`src/rtl/muldiv_pkg.sv`:
```
// rtl/muldiv_pkg.sv - shared decode constants and enums for the RV32M multiply/divide unit
package muldiv_pkg;

    localparam logic [6:0]  OPC_OP     = 7'b0110011;
    localparam logic [6:0]  F7_MULDIV  = 7'b0000001;
    localparam logic [31:0] NOP_INSTR  = 32'h00000013;

    typedef enum logic [2:0] {
        MD_MUL    = 3'b000,
        MD_MULH   = 3'b001,
        MD_MULHSU = 3'b010,
        MD_MULHU  = 3'b011,
        MD_DIV    = 3'b100,
        MD_DIVU   = 3'b101,
        MD_REM    = 3'b110,
        MD_REMU   = 3'b111
    } md_op_e;

    typedef enum logic [1:0] {
        S_IDLE,
        S_BUSY,
        S_DONE
    } md_state_e;

endpackage

```
`src/rtl/ex_muldiv_unit.sv`:
```
// rtl/ex_muldiv_unit.sv - iterative RV32M multiply/divide unit with ID/EX stall
module ex_muldiv_unit
    import muldiv_pkg::*;
#(
    parameter int WIDTH = 32
) (
    input  logic             clk,
    input  logic             rst,
    input  logic             flush,
    input  logic [31:0]      instr_ex,
    input  logic [WIDTH-1:0] rs1_data_ex,
    input  logic [WIDTH-1:0] rs2_data_ex,
    output logic             stall,
    output logic             result_valid,
    output logic [WIDTH-1:0] result
);

    localparam int CW = $clog2(WIDTH + 1);

    md_state_e state, state_nxt;
    md_op_e    op_dec, op_q;

    logic [WIDTH-1:0] acc, lo, opb, result_q;
    logic             a_neg, b_neg;
    logic [CW-1:0]    count;

    logic             is_m, sgn_a, sgn_b, a_in_neg, b_in_neg;
    logic             div_zero, div_ovf, special;
    logic [WIDTH-1:0] mag_a, mag_b;
    logic [WIDTH:0]   mul_sum, div_shift, div_diff;
    logic             div_ok;
    logic [2*WIDTH-1:0] prod_c;
    logic [WIDTH-1:0] quo_c, rem_c, corrected;
    logic             unused_instr;

    assign unused_instr = ^{instr_ex[24:15], instr_ex[11:7]};

    assign is_m   = (instr_ex[6:0] == OPC_OP) && (instr_ex[31:25] == F7_MULDIV);
    assign op_dec = md_op_e'(instr_ex[14:12]);

    // Operand signedness and magnitudes; results are computed on magnitudes and sign-corrected in DONE
    always_comb begin
        sgn_a    = (op_dec == MD_MULH) || (op_dec == MD_MULHSU) || (op_dec == MD_DIV) || (op_dec == MD_REM);
        sgn_b    = (op_dec == MD_MULH) || (op_dec == MD_DIV) || (op_dec == MD_REM);
        a_in_neg = sgn_a & rs1_data_ex[WIDTH-1];
        b_in_neg = sgn_b & rs2_data_ex[WIDTH-1];
        mag_a    = a_in_neg ? -rs1_data_ex : rs1_data_ex;
        mag_b    = b_in_neg ? -rs2_data_ex : rs2_data_ex;
        div_zero = instr_ex[14] && (rs2_data_ex == '0);
        div_ovf  = ((op_dec == MD_DIV) || (op_dec == MD_REM)) &&
                   (rs1_data_ex == {1'b1, {(WIDTH-1){1'b0}}}) && (rs2_data_ex == '1);
        special  = div_zero | div_ovf;
    end

    // One shift-add step (multiply) or one restoring step (divide)
    always_comb begin
        mul_sum   = {1'b0, acc} + (lo[0] ? {1'b0, opb} : '0);
        div_shift = {acc, lo[WIDTH-1]};
        div_diff  = div_shift - {1'b0, opb};
        div_ok    = ~div_diff[WIDTH];
    end

    // Sign correction and result selection from the final accumulator contents
    always_comb begin
        prod_c    = (a_neg ^ b_neg) ? -{acc, lo} : {acc, lo};
        quo_c     = (a_neg ^ b_neg) ? -lo : lo;
        rem_c     = a_neg ? -acc : acc;
        corrected = '0;
        case (op_q)
            MD_MUL:                        corrected = prod_c[WIDTH-1:0];
            MD_MULH, MD_MULHSU, MD_MULHU:  corrected = prod_c[2*WIDTH-1:WIDTH];
            MD_DIV, MD_DIVU:               corrected = quo_c;
            default:                       corrected = rem_c;
        endcase
    end

    // Next-state logic; flush always returns to IDLE
    always_comb begin
        state_nxt = state;
        case (state)
            S_IDLE: if (is_m) state_nxt = special ? S_DONE : S_BUSY;
            S_BUSY: if (count == CW'(WIDTH - 1)) state_nxt = S_DONE;
            default: state_nxt = S_IDLE;
        endcase
        if (flush) state_nxt = S_IDLE;
    end

    // State register
    always_ff @(posedge clk or posedge rst) begin
        if (rst) state <= S_IDLE;
        else     state <= state_nxt;
    end

    // Operand latch, iteration datapath and held result
    always_ff @(posedge clk or posedge rst) begin
        if (rst) begin
            op_q     <= MD_MUL;
            acc      <= '0;
            lo       <= '0;
            opb      <= '0;
            a_neg    <= 1'b0;
            b_neg    <= 1'b0;
            count    <= '0;
            result_q <= '0;
        end else if (!flush) begin
            case (state)
                S_IDLE: if (is_m) begin
                    op_q  <= op_dec;
                    count <= '0;
                    opb   <= mag_b;
                    if (special) begin
                        // Preload quotient/remainder so the DONE path yields the fixed answer
                        a_neg <= 1'b0;
                        b_neg <= 1'b0;
                        acc   <= div_zero ? rs1_data_ex : '0;
                        lo    <= div_zero ? '1 : rs1_data_ex;
                    end else begin
                        a_neg <= a_in_neg;
                        b_neg <= b_in_neg;
                        acc   <= '0;
                        lo    <= mag_a;
                    end
                end
                S_BUSY: begin
                    count <= count + 1'b1;
                    if (op_q[2]) begin
                        acc <= div_ok ? div_diff[WIDTH-1:0] : div_shift[WIDTH-1:0];
                        lo  <= {lo[WIDTH-2:0], div_ok};
                    end else begin
                        {acc, lo} <= {mul_sum, lo[WIDTH-1:1]};
                    end
                end
                default: result_q <= corrected;
            endcase
        end
    end

    assign stall        = ((state == S_BUSY) || ((state == S_IDLE) && is_m)) && !flush;
    assign result_valid = (state == S_DONE) && !flush;
    assign result       = result_valid ? corrected : result_q;

endmodule

```
`config.mk`:
```
export PLATFORM = asap7
export DESIGN_NAME = ex_muldiv_unit
export DESIGN_NICKNAME = d
export VERILOG_FILES = /design/src/rtl/muldiv_pkg.sv /design/src/rtl/ex_muldiv_unit.sv
export SDC_FILE = /design/constraint.sdc
export NUM_CORES = 1
export LEC_CHECK = 0
export ABC_AREA = 0
export BUFFER_PORTS_ARGS = -buffer_cell BUFx4_ASAP7_75t_R
export CAP_MARGIN = 15
export CORE_ASPECT_RATIO = 1.1
export CORE_UTILIZATION = 40
export CORNER = TC
export CTS_CLUSTER_SIZE = 12
export DETAILED_ROUTE_END_ITERATION = 10
export PLACE_DENSITY = 0.67
export SYNTH_ARGS = -nofsm -noshare
export SYNTH_HDL_FRONTEND = slang
export SYNTH_SLANG_ARGS = --single-unit
```
`constraint.sdc`:
```
# times in ps, capacitances in fF
create_clock -name clk -period 610 [get_ports clk]
set_input_delay 30.5 -clock clk [delete_from_list [all_inputs] [get_ports clk]]
set_output_delay 30.5 -clock clk [all_outputs]
set_load 10 [all_outputs]
```
==> results of run 1 <==
[sequential cells by signal (all words and copies together) (netlist names)]
signal,cells
acc,32
lo,32
opb,32
result_q,32
count,6
op_q,3
state,2
a_neg,1
b_neg,1
[per-stage QoR]
stage | instance area, um^2 | power [mW] | setup WS (ps) | std cells
2_1_floorplan | 268 | 0.302 | 4.11 | 2229
3_3_place_gp | 278 | 0.335 | 56.5 | 2429
3_5_place_dp | 278 | 0.336 | 54.0 | 2429
4_1_cts | 290 | 0.683 | 1.48 | 2528
5_1_grt | 291 | 0.699 | 0.783 | 2542
6_report | 291 | 0.679 | 15.1 | 2542
[area by class of cell]
cell class / count / area share
Inverter: 91 / 0.0139
Tie cell: 141 / 0.0212
Multi-Input combinational cell: 1677 / 0.657
Tap cell: 196 / 0.0196
Clock buffer: 20 / 0.0190
Clock inverter: 12 / 0.00381
Sequential cell: 141 / 0.184
Timing Repair Buffer: 264 / 0.0823
[logic make-up (layout without fill, tap and decap cells)]
family	Yosys count	after routing	synth area share
AO/OA/AOI/OAI	700	700	0.311
XOR/XNOR	270	270	0.166
adder cells (fa/ha/maj)	35	35	0.0181
buffers and inverters	270	387	0.0665
flip-flops	141	141	0.204
other	1	141	0.000167
AND/OR/NAND/NOR	672	672	0.234
[final timing paths]
kind	startpoint	cells after the start	end	slack (ps)
worst max register to register	lo[0]	12	acc[19]	48
worst min-delay path	rs2_data_ex[0]	3	opb[0]	5
max in group asynchronous	rst	5	opb[27]	463
worst max-delay path	lo[4]	11	result[24]	15
worst min register to register	count[3]	1	count[3]	59
min in group asynchronous	rst	4	result_q[5]	8
[timing repair]
action,in CTS,in global routing
pin swaps,2,1
resized for setup,5,2
setup endpoints to repair,19,6
endpoints found under the hold margin,114,16
setup buffers,4,8
hold buffers,63,6
gates cloned,0,0
[worst max-delay path: stages, from the launching register on]
cell and delay [ps]:
DFFASRHQNx1_ASAP7_75t_R 64, AND5x2_ASAP7_75t_R 53, AND5x2_ASAP7_75t_R 52, AND3x2_ASAP7_75t_R 41, AND2x2_ASAP7_75t_R 33, AND3x4_ASAP7_75t_R 37, BUFx3_ASAP7_75t_R 29, AO21x1_ASAP7_75t_R 22
XNOR2x2_ASAP7_75t_R 35, AO222x2_ASAP7_75t_R 43, OA21x2_ASAP7_75t_R 26, BUFx4_ASAP7_75t_R 37
[placed cells by master, fill, tap and decap left out, types with 7 or more instances in the layout]
master	instances
AND5x1_ASAP7_75t_R	18
AO21x1_ASAP7_75t_R	199
BUFx3_ASAP7_75t_R	75
AO22x1_ASAP7_75t_R	22
BUFx2_ASAP7_75t_R	72
AOI21x1_ASAP7_75t_R	34
AOI22x1_ASAP7_75t_R	10
XOR2x2_ASAP7_75t_R	66
OAI22x1_ASAP7_75t_R	7
OA22x2_ASAP7_75t_R	7
NAND2x1_ASAP7_75t_R	149
OR3x1_ASAP7_75t_R	68
AO31x2_ASAP7_75t_R	14
OAI21x1_ASAP7_75t_R	74
OA211x2_ASAP7_75t_R	30
OR4x1_ASAP7_75t_R	19
AND3x1_ASAP7_75t_R	81
TIEHIx1_ASAP7_75t_R	141
XNOR2x2_ASAP7_75t_R	204
AO222x2_ASAP7_75t_R	10
DFFASRHQNx1_ASAP7_75t_R	141
AO221x1_ASAP7_75t_R	70
NOR2x1_ASAP7_75t_R	69
AO32x1_ASAP7_75t_R	43
BUFx4_ASAP7_75t_R	117
AOI211x1_ASAP7_75t_R	9
BUFx16f_ASAP7_75t_R	16
AND2x2_ASAP7_75t_R	172
OR2x2_ASAP7_75t_R	43
MAJx2_ASAP7_75t_R	33
OA21x2_ASAP7_75t_R	149
AND4x1_ASAP7_75t_R	28
INVx1_ASAP7_75t_R	88
[metal layers]
layer / up-vias / GRT usage / share of wire
M4: 119 / 0.0243 / 0.10
M2: 11952 / 0.263 / 0.39
M5: 4 / 0.0194 / 0.018
M7: - / 0 / 0.00029
M6: 2 / 0 / 0
M3: 1489 / 0.216 / 0.49
M1: 7813 / - / -
[power by group through the flow]
| stage | Sequential, mW | Combinational [mW] | Clock (mW) |
|---|---|---|---|
| floorplan | 0.218 | 0.0838 | 0 |
| global placement | 0.218 | 0.118 | 0 |
| detailed placement | 0.218 | 0.119 | 0 |
| CTS | 0.213 | 0.126 | 0.344 |
| global route | 0.213 | 0.132 | 0.354 |
| finish | 0.213 | 0.127 | 0.340 |
==> impl_summary.md, run 1 <==
GRT
For this run the aggregate overflow at the end of global routing stands at 0. The all-layer global routing usage is 0.107. The via count of the first global-routing pass is 18.5k. The global-route wire length before repair is 10300 um. The largest net degree at the start of global routing is 88.

Clocking
The insertion delay of the later-clocked pin in the worst-skew pair is 87 ps. In this run the number of H-tree levels came out at 4. The clock passes through at most 2 buffers. Clock tree synthesis inserted a total of 17 buffers. The clock tree root buffer cell is BUFx8_ASAP7_75t_R. TritonCTS built the clock tree. Clock tree synthesis found a total of 141 sinks. The clock transition time at the flip-flop clock pins of the worst setup and hold paths is 13 ps.

Pwr
The net switching fraction of the power is 0.301. For this design the static power due to leakage is 313 nW. The peak supply drop is 2.34 mV. The internal portion of the total power is 474 uW. The analysis attributes to net switching a power of 205 uW. Of the total power, combinational logic draws 0.187. Of the total power, the clock network draws 0.500.

The power per cell area is 2330 nW/um^2. The share of total power dissipated in sequential elements is 0.314.

Worst setup path
The category of the critical setup timing path is reg -> out. The data arrival time at the worst-slack endpoint is 564 ps. The maximum fanout along the worst path is 9.

The worst setup path is launched from a flip-flop. The capturing element type of the critical path is an output port. Data on the critical path is required at its endpoint by 580 ps.

Cells and area
0 antenna diodes ended up in the layout. The multi-input combinational cells in the finished layout cover a total of 191 um^2. The filler cells instantiated in the layout total 3236.

The post-synthesis to final-layout area growth is 11.4%. In the final layout, the share of cells above drive strength 1 is 0.451. The number of nets in the layout is 2434. The sequential cells in the finished layout cover a total of 53.5 um^2. The utilization after layout is 0.453.

Synth
The register bit count reported by yosys is 141. Each instance of the synthesized netlist takes up on average between 0.1 and 0.15 um^2. The post-synthesis instance total is 2089. The synthesized netlist occupies a cell area of 261 um^2. The biggest area contributor in the post-synthesis netlist is DFFASRHQNx1_ASAP7_75t_R. In the post-synthesis netlist, the cell with the most instances is XNOR2x2_ASAP7_75t_R. The distinct cell type count after synthesis is 46.

Sorting the synthesized cells by area gives the leading types as DFFASRHQNx1_ASAP7_75t_R, XNOR2x2_ASAP7_75t_R, AO21x1_ASAP7_75t_R. The commonest register cell after synthesis is DFFASRHQNx1_ASAP7_75t_R. The fraction of registers with async set or reset after synthesis is 1.00. Counting instances in the post-synthesis netlist gives the leading cell types as XNOR2x2_ASAP7_75t_R, AO21x1_ASAP7_75t_R, BUFx2_ASAP7_75t_R, AND2x2_ASAP7_75t_R. The share of synthesized area occupied by flip-flops and latches is 0.204. The count of yosys warnings during synthesis is 1.

The share of the synthesized area in the top cell type is 0.204.

STA
The number of max-slew violations in the final report was 0. The count of endpoints failing hold in the final timing report is 0. For the pin with the worst max-slew slack, the measured transition is 301 ps. Static timing analysis puts the maximum clock frequency at 1.68 GHz. The remaining max-slew budget at the tightest pin is 0.0597. Dividing the final minimum period by the clock period gives 0.975.

Clock skew on the completed layout was measured at 11.5 ps. Setup repair after global routing left no endpoint under its margin. The shortest period the worst path allows is 595 ps. Summed over all failing endpoints, the final setup total negative slack is 0 ps. On the final layout, the worst hold slack is 5.27 ps. The setup violation total in the final timing report is 0.

Drt
The M4 routed wirelength is 726 um. The routed length per placed instance is 2.73 um. The DRC violation count after routing is 0. The post-route antenna net violation count is 0.

The detailed router placed 21.4k vias in this run. The sum of M3 wire segment lengths after detailed routing is about 3400 um. The overall routed net length is between 6000 and 7000 um. The first TritonRoute pass finished after 5 iterations. The DRC marker count from the first detailed-route iteration is 585.

The wire length on M2 is roughly 2700 um. In the routed layout, each cell is associated on average with a via count of 8.41.

Floorplan
The floorplan step defined a die boundary enclosing 760 um^2. The standard cell core area is 643 um^2. Row generation in the floorplan step produced approximately 100 rows. The vertical die dimension is 28.8 um. The die extent in x is between 20 and 30 um. The effective utilization at floorplan is 0.407. In this run the count of I/O pins placed on the die edge is 133.

Flow run
The number of max-cap violations is 0.

Placed design
Input and output buffers added on the ports amount to 117. The congestion estimate from routability-driven global placement came to 0.631. Detailed placement finished with a half-perimeter wire length of roughly 5400 um.

Status
The flow ran to the end, and the final reports show no timing, DRC or antenna violations.

Worst hold path
The class of the worst hold path is in -> reg.
Note: power is estimated with default switching activity, not from simulation.
==> run 2: changes to the inputs <==
--- a/config.mk
+++ b/config.mk
@@ -9,11 +9,12 @@
 export BUFFER_PORTS_ARGS = -buffer_cell BUFx4_ASAP7_75t_R
 export CAP_MARGIN = 15
 export CORE_ASPECT_RATIO = 1.1
-export CORE_UTILIZATION = 40
+export CORE_UTILIZATION = 45
 export CORNER = TC
 export CTS_CLUSTER_SIZE = 12
 export DETAILED_ROUTE_END_ITERATION = 10
-export PLACE_DENSITY = 0.67
+export PLACE_DENSITY = 0.73
+export SKIP_LAST_GASP = 1
 export SYNTH_ARGS = -nofsm -noshare
 export SYNTH_HDL_FRONTEND = slang
 export SYNTH_SLANG_ARGS = --single-unit
==> impl_summary.md, run 2 (synthesized netlist as in run 1, its figures left out) <==
STA
The shortest period the worst path allows is 598 ps (+3.56 ps). The worst-case clock skew is 11.9 ps (+0.405 ps). The count of endpoints failing hold in the final timing report is 0 (unchanged).

The worst hold margin is 1.19 ps (-4.08 ps). The final critical-path share of the clock period is 0.981 (+0.00583). The setup violation total in the final timing report is 0 (unchanged). The number of max-slew violations in the final report is 0 (unchanged). The minimum setup slack in the final design is 11.5 ps (-3.56 ps). Setup repair after global routing could not meet its margin everywhere. The setup total negative slack is 0 ps (unchanged).

The remaining max-slew budget at the tightest pin is 0.0998 (+0.0400). The maximum clock rate is 1.67 GHz (-0.59%). The transition time at the pin with the least slew margin is 288 ps (-12.8 ps).

Pwr
The post-route total power came to 688 uW (+1.2%). The power per cell area is 2360 nW/um^2 (+1.2%). The peak supply drop came to 1.98 mV (-15%). The leakage power is 313 nW (about the same).

Cells and area
The area taken by multi-input logic gates is 191 um^2 (unchanged). The number of antenna repair diodes is 0 (unchanged). In the layout the commonest cells are XNOR2x2_ASAP7_75t_R, AO21x1_ASAP7_75t_R, AND2x2_ASAP7_75t_R, NAND2x1_ASAP7_75t_R, OA21x2_ASAP7_75t_R. The number of nets in the layout is 2431 (-0.12%). The area taken by flip-flops and latches is 53.5 um^2 (unchanged). The final standard cell count with taps included and fillers excluded is 2529 (-0.51%). The library cell used most frequently in the layout, excluding fill and tap cells, is XNOR2x2_ASAP7_75t_R.

The share of cells above drive strength 1 is 0.450 (-0.000704). The post-synthesis to final-layout area growth is 11.4% (about the same). The area of all placed cells without fillers was 291 um^2 (about the same). The number of filler instances in the final layout is 2921 (-9.7%).

The utilization after layout is 0.505 (+0.0526).

Clocking
TritonCTS built the clock tree. The number of buffers inserted during clock tree synthesis was 17 (unchanged). The insertion delay of the later-clocked pin in the worst-skew pair is 87 ps (about the same).

The clock transition time at the flip-flop clock pins of the worst setup and hold paths is 13 ps (about the same). The number of buffers between clock root and the deepest sink is 2 (unchanged). The clock tree root buffer cell is BUFx8_ASAP7_75t_R.

The number of H-tree branching levels is 4 (unchanged). The number of sinks driven by the clock tree is 141 (unchanged).

Worst setup path
STA classifies the critical path endpoint as an output port. The register-to-register setup slack was 38 ps (-10 ps). The startpoint identified for the worst register-to-register timing path is lo[0]. The signal on the critical path passes through AND5x1 -> AND3x1 -> AND3x1 -> AND2x2 -> AND5x1 -> AOI21x1 -> AO21x1 -> XNOR2x2 -> AO222x2 -> OA21x2 -> BUFx4. The critical path's largest stage delay is 82 ps (+19 ps).

The terminus of the critical flop-to-flop path is acc[19]. The slowest cell on the critical path is DFFASRHQNx1_ASAP7_75t_R. The maximum fanout along the worst path was 8 (-1). The category of the critical setup timing path is reg -> out. The number of cells on the worst reg-to-reg path is 13 (+1). The data arrival time at the worst-slack endpoint is 568 ps (+4 ps). The worst setup path is launched from a flip-flop. The critical path launch point is lo[23].

Broken down by cell family, the worst path's largest delay share belongs to simple AND/OR/NAND/NOR gates. The sum of buffers and inverters on the critical path is 1 (-1). The required arrival time at the worst endpoint is 580 ps (about the same).

Placed design
The worst setup slack after placement is 51.4 ps (-2.61 ps). The placed instance count is 2418 (-0.45%). The final weighted congestion in routability-driven placement was 0.630 (about the same). The count of buffers from port buffering was 117 (unchanged). The final HPWL from detailed placement is 5220 um (-2.6%). The placed cell area is 278 um^2 (about the same).

GRT
The largest net degree at the start of global routing was 88 (unchanged). The global-route wire length before repair is 10200 um (-1.5%). The all-layer global routing usage came to 0.118 (+0.0108). The via count of the first global-routing pass is 18.7k (+1.0%).

The leftover overflow at the end of global routing came to 0 (unchanged).

Floorplan
The die extent in x is 25.0 um (-5.3%). The vertical die dimension came to 27.3 um (-5.3%). The standard cell core area is 576 um^2 (-10%).

The die outline area is 681 um^2 (-10%). The top-level I/O count is 133 (unchanged). The site row count is 93 (-5.1%). The effective utilization at floorplan is 0.454 (+0.0471).

Drt
The overall routed net length came to 6800 um (-1.9%). The DRC violation count after routing is 0 (unchanged). The DRC marker count from the first detailed-route iteration is 546 (-6.7%).

The routed length per placed instance is 2.69 um (-1.4%). The per-cell via count in the routed design came to 8.48 (+0.82%). The total via count in the routed design is 21.4k (+0.30%). The post-route antenna net violation count is 0 (unchanged). The iteration count of the initial detailed-routing pass is 5 (unchanged).

Flow run
The number of max-cap violations is 0 (unchanged).

Status
The flow ran to the end, and the final reports show no timing, DRC or antenna violations.

Worst hold path
The tightest min-delay check is of the in -> async type.
## run 2: cell types whose count changed in the layout (fill, tap and decap cells not counted), sizes merged
| cell | change |
|---|---|
| BUF | -5 |
| CKINVDC | +2 |
## run 2: cell type report
| type | instances | share of cell area |
|---|---|---|
| tap | 186 | 0.0186 |
| tie | 141 | 0.0212 |
| clock buffer | 18 | 0.0185 |
| timing repair buffer | 261 | 0.0817 |
| clock inverter | 14 | 0.00621 |
| multi-input combinational | 1677 | 0.656 |
| sequential | 141 | 0.184 |
| inverter | 91 | 0.0139 |
## run 2: worst max path at each step
stage	to	slack [ps]	cells past startpoint
4_1_cts	result[29]	4	11
6_report	result[29]	12	11
3_3_place_gp	result[26]	56	11
3_5_place_dp	result[26]	51	11
2_1_floorplan	acc[19]	4	17
5_1_grt	result[31]	-3	10
## run 2: routing by layer
metal | vias up | track usage | wire (um)
M4 | 167 | 0.0306 | 851
M2 | 11852 | 0.279 | 2410
M1 | 7807 | - | -
M7 | - | 0 | 0
M5 | 2 | 0.0313 | 219
M3 | 1616 | 0.236 | 3320
M6 | 0 | 0 | 2
## run 2: repair_timing
item	CTS	global route
endpoints found under the hold margin	101	17
resized for setup	6	1
setup endpoints to repair	20	5
hold buffers	53	17
setup buffers	3	6
pin swaps	2	1
## run 2: tightest hold or removal path: cells and delay by family
| family | cells | cell delay [ps] |
|---|---|---|
| buffers and inverters | 4 | 88 |
## run 2: where the power goes
group | leakage, nW | internal, mW | switching [mW] | total [mW]
sequential | 25.8 | 0.209 | 0.00360 | 0.213
clock | 10.2 | 0.200 | 0.148 | 0.348
combinational | 277 | 0.0647 | 0.0619 | 0.127
==> run 3: changes to the inputs <==
--- a/config.mk
+++ b/config.mk
@@ -8,12 +8,14 @@
 export ABC_AREA = 0
 export BUFFER_PORTS_ARGS = -buffer_cell BUFx4_ASAP7_75t_R
 export CAP_MARGIN = 15
+export CELL_PAD_IN_SITES_DETAIL_PLACEMENT = 1
+export CELL_PAD_IN_SITES_GLOBAL_PLACEMENT = 2
 export CORE_ASPECT_RATIO = 1.1
-export CORE_UTILIZATION = 45
+export CORE_UTILIZATION = 37
 export CORNER = TC
 export CTS_CLUSTER_SIZE = 12
 export DETAILED_ROUTE_END_ITERATION = 10
-export PLACE_DENSITY = 0.73
+export PLACE_DENSITY = 0.85
 export SKIP_LAST_GASP = 1
 export SYNTH_ARGS = -nofsm -noshare
 export SYNTH_HDL_FRONTEND = slang
==> impl_summary.md, run 3 (synthesized netlist as in run 1, its figures left out) <==
Status
The flow ran to the end, but the final reports show violations. The checks that failed: max-slew violations.

Clocking
TritonCTS built the clock tree. The number of buffers inserted during clock tree synthesis is 17 (unchanged). The number of H-tree branching levels came to 4 (unchanged). The insertion delay of the later-clocked pin in the worst-skew pair is 94 ps (+6 ps).

The tree is rooted in a BUFx8_ASAP7_75t_R. The number of sinks driven by the clock tree is 141 (unchanged). The number of buffers between clock root and the deepest sink is 2 (unchanged). The clock transition time at the flip-flop clock pins of the worst setup and hold paths was 14 ps (about the same).

STA
The remaining max-slew budget at the tightest pin is -0.0685 (-0.168). The number of max-slew violations in the final report came to 26 (+26). The setup total negative slack is 0 ps (unchanged).

The shortest period the worst path allows is 597 ps (-1.34 ps). The final critical-path share of the clock period was 0.979 (-0.00220). The count of endpoints failing hold in the final timing report is 0 (unchanged).

The maximum clock rate is 1.67 GHz (+0.23%). The worst-case clock skew is 18.4 ps (+6.47 ps). The transition time at the pin with the least slew margin is 342 ps (+53.8 ps). The setup violation total in the final timing report was 0 (unchanged). Setup repair after global routing could not meet its margin everywhere.

GRT
The leftover overflow at the end of global routing is 0 (unchanged). The via count of the first global-routing pass is 19.5k (+4.3%). The global-route wire length before repair is 11100 um (+9.5%). The largest net degree at the start of global routing came to 88 (unchanged).

The all-layer global routing usage was 0.109 (-0.00896).

Placed design
The final HPWL from detailed placement is 5880 um (+13%). The placed cell area is 282 um^2 (+1.5%). The final weighted congestion in routability-driven placement is 0.622 (-1.3%). The count of buffers from port buffering is 117 (unchanged).

Cells and area
The area growth from synthesis to layout is 13.4%. The number of antenna repair diodes is 0 (unchanged). The library cells used most frequently in the layout, excluding fill and tap cells, are XNOR2x2_ASAP7_75t_R, AO21x1_ASAP7_75t_R, AND2x2_ASAP7_75t_R, NAND2x1_ASAP7_75t_R, OA21x2_ASAP7_75t_R.

The most common cell after layout, fill and taps aside is XNOR2x2_ASAP7_75t_R. The number of nets in the layout is 2467 (+1.5%). The share of cells above drive strength 1 is 0.458 (+0.00852). The number of filler instances in the final layout came to 4406 (+51%).

The area of all placed cells without fillers came to 296 um^2 (+1.8%).

Flow run
The number of max-cap violations was 0 (unchanged).

Drt
The total via count in the routed design is 21.5k (+0.27%). The per-cell via count in the routed design is 8.16 (-3.7%). The routed length per placed instance is 2.85 um (+5.9%).

The post-route antenna net violation count is 0 (unchanged). The overall routed net length is 7500 um (+10%). The DRC marker count from the first detailed-route iteration is 577 (+5.7%). The iteration count of the initial detailed-routing pass is 6 (+1).

The DRC violation count after routing came to 0 (unchanged).

Worst setup path
The required arrival time at the worst endpoint was 580 ps (about the same). The maximum fanout along the worst path is 9 (+1). The worst setup path is captured at an output port. The register-to-register setup slack is 37 ps (about the same). STA classifies the critical path startpoint as a flip-flop.

The worst register-to-register path ends at acc[19]. The data arrival time at the worst-slack endpoint is 567 ps (about the same). The worst register-to-register path begins at lo[0]. The category of the critical setup timing path is reg -> out. The number of cells on the worst reg-to-reg path is 11 (-2).

Floorplan
The die outline area was 817 um^2 (+20%). The effective utilization at floorplan is 0.376 (-0.0780). The standard cell core area is 696 um^2 (+21%). The die extent in x was 27.3 um (+9.5%).

The site row count is 102 (+9.7%). The top-level I/O count is 133 (unchanged). The vertical die dimension is 29.9 um (+9.5%).

Worst hold path
The capture endpoint of the worst hold path is state[0]. In this run the most critical hold path is launched from flush. The worst hold path was traced through 4 stages. The path class of the tightest hold or removal check is in -> reg.

Pwr
The post-route total power is 701 uW (+1.9%). The leakage power is 321 nW (+2.3%). The peak supply drop is 2.40 mV (+21%). The sequential share of power is 0.304 (-0.006).

The net switching fraction of the power is 0.289 (-0.0212). The switching power summed over all nets is 202 uW (-5.1%). The combinational group share of total power came to 0.183 (about the same). The power per cell area is 2360 nW/um^2 (+0.12%). The total internal power is 498 uW (+5.0%). The clock share of power is 0.513 (+0.007).
run 3: cell count changes in the layout (fill, tap and decap cells not counted), moves of 2 or more:
cell / delta
BUFx2_ASAP7_75t_R: +8
BUFx3_ASAP7_75t_R: +29
CKINVDCx6p67_ASAP7_75t_R: -2
INVx4_ASAP7_75t_R: -3
BUFx10_ASAP7_75t_R: +4
INVx6_ASAP7_75t_R: -3
INVx5_ASAP7_75t_R: +2
run 3: critical path, cell delays in order, from the launching register on:
cell	delay [ps]
DFFASRHQNx1_ASAP7_75t_R	63
AND5x2_ASAP7_75t_R	53
AND5x2_ASAP7_75t_R	52
AND3x2_ASAP7_75t_R	41
AND2x2_ASAP7_75t_R	33
AND3x4_ASAP7_75t_R	37
BUFx3_ASAP7_75t_R	29
AO21x1_ASAP7_75t_R	22
XNOR2x2_ASAP7_75t_R	35
AO222x2_ASAP7_75t_R	44
OA21x2_ASAP7_75t_R	25
BUFx4_ASAP7_75t_R	36
run 3: routing by layer:
| metal | wire length, um | part of all wire | GRT usage |
|---|---|---|---|
| M2 | 2960 | 0.39 | 0.266 |
| M3 | 3680 | 0.49 | 0.221 |
| M4 | 684 | 0.091 | 0.0232 |
| M5 | 170 | 0.023 | 0.0220 |
| M6 | 0 | 0 | 0 |
| M7 | 0 | 0 | 0 |
run 3: worst max path at each step:
stage | start | to | cells after the start
floorplan | lo[0] | acc[19] | 17
global route | lo[4] | result[24] | 11
detailed placement | rs2_data_ex[3] | acc[17] | 11
global placement | lo[0] | result[24] | 11
finish | lo[3] | result[26] | 11
CTS | acc[1] | result[31] | 10
run 3: timing repair:
action | 4_1_cts | 5_1_grt
pin swaps | 2 | 2
endpoints found under the setup margin | 19 | 8
setup buffers | 6 | 11
hold endpoints to repair | 99 | 25
hold buffers | 71 | 5
resized for setup | 6 | 2
run 3: area by class of cell:
cell class | instances | area, um^2 | share of cell area
Clock buffer | 24 | 6.34 | 0.0214
Clock inverter | 7 | 0.627 | 0.00212
Inverter | 91 | 4.05 | 0.0137
Multi-Input combinational cell | 1677 | 191 | 0.646
Sequential cell | 141 | 53.5 | 0.180
Tap cell | 256 | 7.46 | 0.0252
Tie cell | 141 | 6.17 | 0.0208
Timing Repair Buffer | 297 | 26.9 | 0.0909
run 3: power by group through the flow:
| stage | clock [mW] | combinational [mW] | sequential [mW] |
|---|---|---|---|
| final | 0.359 | 0.128 | 0.213 |
| after global routing | 0.374 | 0.134 | 0.213 |
| after CTS | 0.362 | 0.128 | 0.213 |
| after detailed placement | 0 | 0.120 | 0.218 |
| after global placement | 0 | 0.119 | 0.217 |
| after floorplan | 0 | 0.0838 | 0.218 |
run 3: stage by stage:
step	cells	setup slack (ps)	utilization	hold WS, ps
floorplan	2229	4.11	-	36.3
global placement	2510	56.0	0.405	56.9
detailed placement	2510	56.7	0.405	57.8
CTS	2618	2.33	0.424	0.516
global route	2634	-1.21	0.426	0.773
finish	2634	12.9	0.426	3.84
